===== config.mk =====
export PLATFORM = ihp-sg13g2
export DESIGN_NAME = bitstream_encoder
export DESIGN_NICKNAME = d
export VERILOG_FILES = /design/src/rtl/bitstream_encoder.sv
export SDC_FILE = /design/constraint.sdc
export NUM_CORES = 2
export LEC_CHECK = 0
export ABC_AREA = 0
export BUFFER_PORTS_ARGS = -buffer_cell sg13g2_buf_1
export CORE_UTILIZATION = 70
export DETAILED_ROUTE_END_ITERATION = 16
export PLACE_DENSITY = 0.95
export RECOVER_POWER = 25
export SLEW_MARGIN = 40
export SYNTH_ARGS = -nofsm -noshare
export SYNTH_HDL_FRONTEND = slang
export SYNTH_SLANG_ARGS = --single-unit

===== constraint.sdc =====
create_clock -name CLOCK_50_I -period 5.01 [get_ports CLOCK_50_I]
set_input_delay 0.501 -clock CLOCK_50_I [delete_from_list [all_inputs] [get_ports CLOCK_50_I]]
set_output_delay 0.501 -clock CLOCK_50_I [all_outputs]
set_load 0.05 [all_outputs]

===== src/rtl/bitstream_encoder.sv =====
// Variable-length entropy encoder: loads one 8x8 block of scan-ordered coefficients,
// emits prefix codes MSB-first through a 32-bit bit packer into 16-bit SRAM words.
module bitstream_encoder #(
    parameter logic [17:0] OUTPUT_OFFSET = 18'd76800
) (
    input  logic        CLOCK_50_I,
    input  logic        resetn,
    input  logic        start,
    input  logic        quantization,
    input  logic [14:0] width,
    input  logic [15:0] height,
    input  logic        block_start,
    input  logic        flush,
    output logic [5:0]  coef_address,
    input  logic [8:0]  coef_data,
    output logic [17:0] SRAM_address,
    output logic [15:0] SRAM_write_data,
    output logic        SRAM_we_n,
    output logic        busy,
    output logic        block_done,
    output logic        flush_done
);

    typedef enum logic [2:0] {
        S_IDLE,
        S_HEADER,
        S_LOAD,
        S_ENCODE,
        S_FLUSH,
        S_DONE
    } state_t;

    state_t      state_reg;
    logic [1:0]  hdr_cnt_reg;
    logic [6:0]  ld_cnt_reg;
    logic [6:0]  pos_reg;
    logic [5:0]  last_nz_reg;
    logic        all_zero_reg;
    logic [31:0] acc_reg;
    logic [4:0]  count_reg;
    logic [17:0] next_addr_reg;
    logic        q_reg;
    logic [14:0] width_reg;
    logic [15:0] height_reg;

    logic [8:0]  coef_buf [64];
    logic [5:0]  ld_idx;

    logic [7:0]  win_zero;
    logic [3:0]  win_one;
    logic [3:0]  win_mone;
    logic [3:0]  zrun;
    logic [2:0]  orun;
    logic [2:0]  mrun;
    logic        zstop, ostop, mstop;

    logic [8:0]  v;
    logic        v_small;
    logic [10:0] code_val;
    logic [3:0]  code_len;
    logic [3:0]  step;
    logic        term;
    logic [6:0]  pos_next;
    logic        block_end;

    logic [5:0]  shift_amt;
    logic [31:0] appended;
    logic [4:0]  cnt_sum;

    assign busy   = (state_reg != S_IDLE);
    assign ld_idx = ld_cnt_reg[5:0] - 6'd1;

    // Load data lags coef_address by one cycle, so entry ld_cnt-1 lands on each load cycle.
    always_ff @(posedge CLOCK_50_I) begin
        if (state_reg == S_LOAD && ld_cnt_reg != 7'd0)
            coef_buf[ld_idx] <= coef_data;
    end

    // Window of the 8 entries at and after the current position; out-of-block entries never match.
    genvar gi;
    generate
        for (gi = 0; gi < 8; gi++) begin : g_win
            logic [6:0] idx;
            assign idx          = pos_reg + 7'(gi);
            assign win_zero[gi] = ~idx[6] && (coef_buf[idx[5:0]] == 9'd0);
            if (gi < 4) begin : g_pm
                assign win_one[gi]  = ~idx[6] && (coef_buf[idx[5:0]] == 9'h001);
                assign win_mone[gi] = ~idx[6] && (coef_buf[idx[5:0]] == 9'h1FF);
            end
        end
    endgenerate

    always_comb begin
        zrun  = 4'd0;
        orun  = 3'd0;
        mrun  = 3'd0;
        zstop = 1'b0;
        ostop = 1'b0;
        mstop = 1'b0;
        for (int k = 0; k < 8; k++) begin
            if (!zstop && win_zero[k]) zrun = zrun + 4'd1;
            else zstop = 1'b1;
        end
        for (int k = 0; k < 4; k++) begin
            if (!ostop && win_one[k]) orun = orun + 3'd1;
            else ostop = 1'b1;
            if (!mstop && win_mone[k]) mrun = mrun + 3'd1;
            else mstop = 1'b1;
        end
    end

    assign v       = coef_buf[pos_reg[5:0]];
    assign v_small = (v[8:3] == 6'h00) || (v[8:3] == 6'h3F);

    always_comb begin
        code_val = 11'd0;
        code_len = 4'd0;
        step     = 4'd0;
        term     = 1'b0;
        if (all_zero_reg || pos_reg > {1'b0, last_nz_reg}) begin
            code_val = 11'b111;
            code_len = 4'd3;
            term     = 1'b1;
        end else if (v == 9'd0) begin
            code_val = {5'd0, 3'b110, zrun[2:0]};
            code_len = 4'd6;
            step     = zrun;
        end else if (v == 9'h001) begin
            code_val = {6'd0, 3'b101, orun[1:0]};
            code_len = 4'd5;
            step     = {1'b0, orun};
        end else if (v == 9'h1FF) begin
            code_val = {6'd0, 3'b100, mrun[1:0]};
            code_len = 4'd5;
            step     = {1'b0, mrun};
        end else if (v_small) begin
            code_val = {5'd0, 2'b01, v[3:0]};
            code_len = 4'd6;
            step     = 4'd1;
        end else begin
            code_val = {2'b00, v};
            code_len = 4'd11;
            step     = 4'd1;
        end
    end

    assign pos_next  = pos_reg + {3'd0, step};
    assign block_end = term | pos_next[6];

    // Valid bits are left-aligned in the accumulator; new code goes just below them.
    assign shift_amt = 6'd32 - {1'b0, count_reg} - {2'd0, code_len};
    assign appended  = acc_reg | ({21'd0, code_val} << shift_amt);
    assign cnt_sum   = count_reg + {1'b0, code_len};

    always_ff @(posedge CLOCK_50_I or negedge resetn) begin
        if (!resetn) begin
            state_reg       <= S_IDLE;
            hdr_cnt_reg     <= 2'd0;
            ld_cnt_reg      <= 7'd0;
            pos_reg         <= 7'd0;
            last_nz_reg     <= 6'd0;
            all_zero_reg    <= 1'b1;
            acc_reg         <= 32'd0;
            count_reg       <= 5'd0;
            next_addr_reg   <= OUTPUT_OFFSET;
            q_reg           <= 1'b0;
            width_reg       <= 15'd0;
            height_reg      <= 16'd0;
            coef_address    <= 6'd0;
            SRAM_address    <= OUTPUT_OFFSET;
            SRAM_write_data <= 16'd0;
            SRAM_we_n       <= 1'b1;
            block_done      <= 1'b0;
            flush_done      <= 1'b0;
        end else begin
            SRAM_we_n  <= 1'b1;
            block_done <= 1'b0;
            flush_done <= 1'b0;
            case (state_reg)
                S_IDLE: begin
                    if (start) begin
                        q_reg           <= quantization;
                        width_reg       <= width;
                        height_reg      <= height;
                        acc_reg         <= 32'd0;
                        count_reg       <= 5'd0;
                        SRAM_address    <= OUTPUT_OFFSET;
                        SRAM_write_data <= 16'hDEAD;
                        SRAM_we_n       <= 1'b0;
                        next_addr_reg   <= OUTPUT_OFFSET + 18'd1;
                        hdr_cnt_reg     <= 2'd1;
                        state_reg       <= S_HEADER;
                    end else if (block_start) begin
                        coef_address <= 6'd0;
                        ld_cnt_reg   <= 7'd0;
                        pos_reg      <= 7'd0;
                        last_nz_reg  <= 6'd0;
                        all_zero_reg <= 1'b1;
                        state_reg    <= S_LOAD;
                    end else if (flush) begin
                        state_reg <= S_FLUSH;
                    end
                end
                S_HEADER: begin
                    SRAM_address  <= next_addr_reg;
                    next_addr_reg <= next_addr_reg + 18'd1;
                    SRAM_we_n     <= 1'b0;
                    hdr_cnt_reg   <= hdr_cnt_reg + 2'd1;
                    case (hdr_cnt_reg)
                        2'd1:    SRAM_write_data <= 16'hBEEF;
                        2'd2:    SRAM_write_data <= {q_reg, width_reg};
                        default: begin
                            SRAM_write_data <= height_reg;
                            state_reg       <= S_DONE;
                        end
                    endcase
                end
                S_LOAD: begin
                    if (ld_cnt_reg != 7'd0 && coef_data != 9'd0) begin
                        last_nz_reg  <= ld_idx;
                        all_zero_reg <= 1'b0;
                    end
                    if (ld_cnt_reg < 7'd63)
                        coef_address <= ld_cnt_reg[5:0] + 6'd1;
                    ld_cnt_reg <= ld_cnt_reg + 7'd1;
                    if (ld_cnt_reg == 7'd64)
                        state_reg <= S_ENCODE;
                end
                S_ENCODE: begin
                    if (cnt_sum[4]) begin
                        SRAM_address    <= next_addr_reg;
                        next_addr_reg   <= next_addr_reg + 18'd1;
                        SRAM_write_data <= appended[31:16];
                        SRAM_we_n       <= 1'b0;
                        acc_reg         <= appended << 16;
                        count_reg       <= {1'b0, cnt_sum[3:0]};
                    end else begin
                        acc_reg   <= appended;
                        count_reg <= cnt_sum;
                    end
                    pos_reg <= pos_next;
                    if (block_end) begin
                        block_done <= 1'b1;
                        state_reg  <= S_DONE;
                    end
                end
                S_FLUSH: begin
                    if (count_reg != 5'd0) begin
                        SRAM_address    <= next_addr_reg;
                        next_addr_reg   <= next_addr_reg + 18'd1;
                        SRAM_write_data <= acc_reg[31:16];
                        SRAM_we_n       <= 1'b0;
                    end
                    acc_reg    <= 32'd0;
                    count_reg  <= 5'd0;
                    flush_done <= 1'b1;
                    state_reg  <= S_DONE;
                end
                default: begin
                    state_reg <= S_IDLE;
                end
            endcase
        end
    end

endmodule


==> impl_metrics.py <==
metrics = {
    "logic_synthesis": {
        "synth_xor_area_share_pct": 0.7465,
        "synth_ff_type": "dfrbpq_1",
        "avgSynthCellArea_sq_um": 19.58,
        "synth_compound_area_share_pct": 5.775,
        "postSynthCellCount": 5363,
        "synthSimpleGateAreaFrac_pct": 11.53,
        "ys_seq_area_share_pct": 34.11,
        "ys_types": 42,
        "synth_top_area_share_pct": 34.11,
        "synth_comb_area_leader": "multiplexers",
        "ys_ff_latch": 731,
        "synth_top_area_cell": "dfrbpq_1",
        "syn_area_sq_um": 105000,
        "synthMuxAreaShare_pct": 36.59,
        "synthTopCellsByArea": "dfrbpq_1 34%, mux4_1 21%, mux2_1 16%, buf_1 5.4%, buf_8 2.1%",
        "yosys_warnings": 1,
    },
    "critical_path": {
        "r2r_end": "SRAM_write_data[7]",
        "r2r_cells": 20,
        "crit_type": "reg -> reg",
        "cpPeakStageDelay_ns": 0.38,
        "crit_path_end": "SRAM_write_data[7]",
        "rrSetupSlack_ns": 0.08,
        "crit_path_top_delay_cell": "a221oi_1",
        "critPathLaunch": "pos_reg[0]",
        "crit_cells": 20,
        "critical_path.top_delay_family": "compound AO/OA/AOI/OAI gates",
        "critPathMaxFanout": 8,
        "path_cells": "buf_2 -> buf_1 -> buf_1 -> mux4_1 -> nor3_1 -> o21ai_1 -> nand4_1 -> a22oi_1 -> nor4_1 -> a22oi_1 -> o21ai_1 -> a21o_1 -> a221oi_1 -> a21oi_1 -> inv_1 -> buf_1 -> buf_1 -> nand3_1 -> o21ai_1 -> o21ai_1",
        "cp.arrival_ns": 5.31,
        "r2r_start": "pos_reg[0]",
        "required_ns": 5.39,
        "cp.buffers_inverters": 6,
        "cp-end-kind": "flop",
        "start_kind": "flop",
    },
    "sta": {
        "fin_skew_ns": 0.1566,
        "finalSetupViolations": 0,
        "fin_setup_tns_ns": 0,
        "tightestPinTransition_ns": 1.223,
        "finalMaxSlewViolations": 0,
        "fin_crit_sh_pct": 98.40,
        "rsz0062_at_grt": "false",
        "max_freq_mhz": 202.8,
        "period_minus_slack_ns": 4.930,
        "hold_viol": 0,
        "drv_fanout": 1,
        "maxSlewHeadroom_pct": 51.24,
    },
    "die": {
        "num_rows": 102,
        "dieWidth_um": 422.3,
        "coreArea_sq_um": 149200,
        "tapCellCount": 0,
        "boundaryPins": 90,
        "initial_utilization_pct": 70.39,
        "die-area_sq_um": 178300,
        "die_h_um": 422.3,
    },
    "global_routing": {
        "grt_pass1_wl_um": 438800,
        "metal3_usage_pct": 30.45,
        "antenna_found_initial": 0,
        "grt_pass1_vias": 49220,
        "grt_use_metal4_pct": 10.13,
        "busiest_layer": "Metal2",
        "track_usage_pct": 21.81,
        "globalRoutemetal2Util_pct": 47.27,
        "gr-total-overflow": 0,
        "grt_start_max_net_pins": 17,
    },
    "power_and_ir_drop": {
        "p_leak_nw": 3436,
        "irDropWorstVdd_mv": 8.837,
        "powerDensity_nw_per_um2": 277.0,
    },
    "worst_hold_path": {
        "hp-class": "in -> reg",
    },
    "route": {
        "drc_errors": 8,
        "ant_nets": 0,
        "via_per_inst": 9.590,
        "first_pass_iters": 17,
        "totalWireLength_um": 315900,
        "vias": 54640,
        "drtIter0Drc": 9759,
        "avgRoutedWirePerCell_um": 55.44,
    },
    "clock_tree": {
        "ctsRootBufferMaster": "buf_16",
        "clockBufferDepth": 3,
        "insertion_delay_ns": 0.54,
        "clkSinkCount": 731,
        "cts_max_level": 4,
        "tritoncts": "done",
        "cts.clk_slew.worst_paths_ns": 0.03,
        "numCtsBuffers": 109,
    },
    "layout": {
        "nets": 5741,
        "mostFrequentLayoutCells": "912 x mux2_1, 731 x dfrbpq_1, 675 x buf_1",
        "stdcell_area_sq_um": 108600,
        "finalCoreUtilization_pct": 72.81,
        "final_common_cell": "mux2_1",
        "largest_reg_flops": 576,
        "drive_gt1_share_pct": 3.177,
        "stdcell_count": 5698,
        "diodes": 0,
        "syn_to_final_growth_pct": 3.434,
    },
    "place": {
        "numPortBuffers": 89,
        "placed_area_sq_um": 103100,
        "dp.cells": 5567,
        "dp_hpwl_um": 233900,
        "gp_congestion": 0.8699,
    },
    "outcome": {
        "violations": "DRC, fanout limit",
        "status": "finished with violations",
    },
    "job": {
        "maxCapViolCount": 0,
    },
}
cell usage after synthesis (36+ instances only):
master,number
dfrbpq_1,731
buf_8,93
nand2_1,245
nand2b_1,62
inv_1,90
nor3_1,151
a21o_1,45
mux2_1,912
nand3_1,134
xnor2_1,41
nand4_1,45
buf_4,90
a22oi_1,101
nor4_1,158
a21oi_1,137
mux4_1,573
and2_1,67
nor2b_1,66
a221oi_1,82
nor2_1,263
or4_1,36
buf_2,82
buf_1,785
o21ai_1,210
final cells by class:
| cell class | count | area (sq um) |
|---|---|---|
| Fill cell | 5299 | 40560 |
| Inverter | 97 | 547.9 |
| Tie cell | 576 | 4180 |
| Clock buffer | 114 | 5171 |
| Sequential cell | 731 | 35810 |
| Multi-Input combinational cell | 3455 | 57390 |
| Timing Repair Buffer | 725 | 5499 |
timing repair:
action                                  4_1_cts  5_1_grt
setup buffers                                 0        1
endpoints found under the hold margin         0       16
hold buffers                                  0       16
endpoints found under the setup margin        0       11
resized for setup                             0        1
worst min path at each step:
stage,start,endpoint,slack (ns),depth (start not counted)
6_report,height[15],height_reg[15],0.17,2
3_3_place_gp,acc_reg[14],acc_reg[14],0.26,2
2_1_floorplan,acc_reg[14],acc_reg[14],0.25,2
3_5_place_dp,acc_reg[2],acc_reg[2],0.27,1
4_1_cts,height[11],height_reg[11],0.19,3
5_1_grt,height[15],height_reg[15],-0.002,2
layer usage:
metal / vias to the layer above / wire [um]
Metal1: 20790 / -
Metal3: 7080 / 115800
Metal4: 1812 / 66240
Metal2: 24960 / 117700
Metal5: - / 16130
metrics by stage:
stage	worst slack (ns)	power (mW)	hold slack (ns)
after global routing	0.01327	30.23	-0.001700
after floorplan	1.895	20.92	0.2538
after CTS	0.3277	28.96	0.1880
after detailed placement	0.4167	23.58	0.2684
after global placement	0.5894	23.12	0.2636
final	0.08008	30.09	0.1744
power by group:
part           internal [mW]  switching [mW]
sequential              8.64           0.643
combinational           7.05            8.61
clock                   3.31            1.83
total                   19.0            11.1
logic make-up after synthesis:
logic type             count (synthesis)
XOR/XNOR                              54
flip-flops                           731
AO/OA/AOI/OAI                        579
buffers and inverters               1176
multiplexers                        1487
AND/OR/NAND/NOR                     1335
other                                  1
No activity file was read; power rests on OpenSTA's default activity.
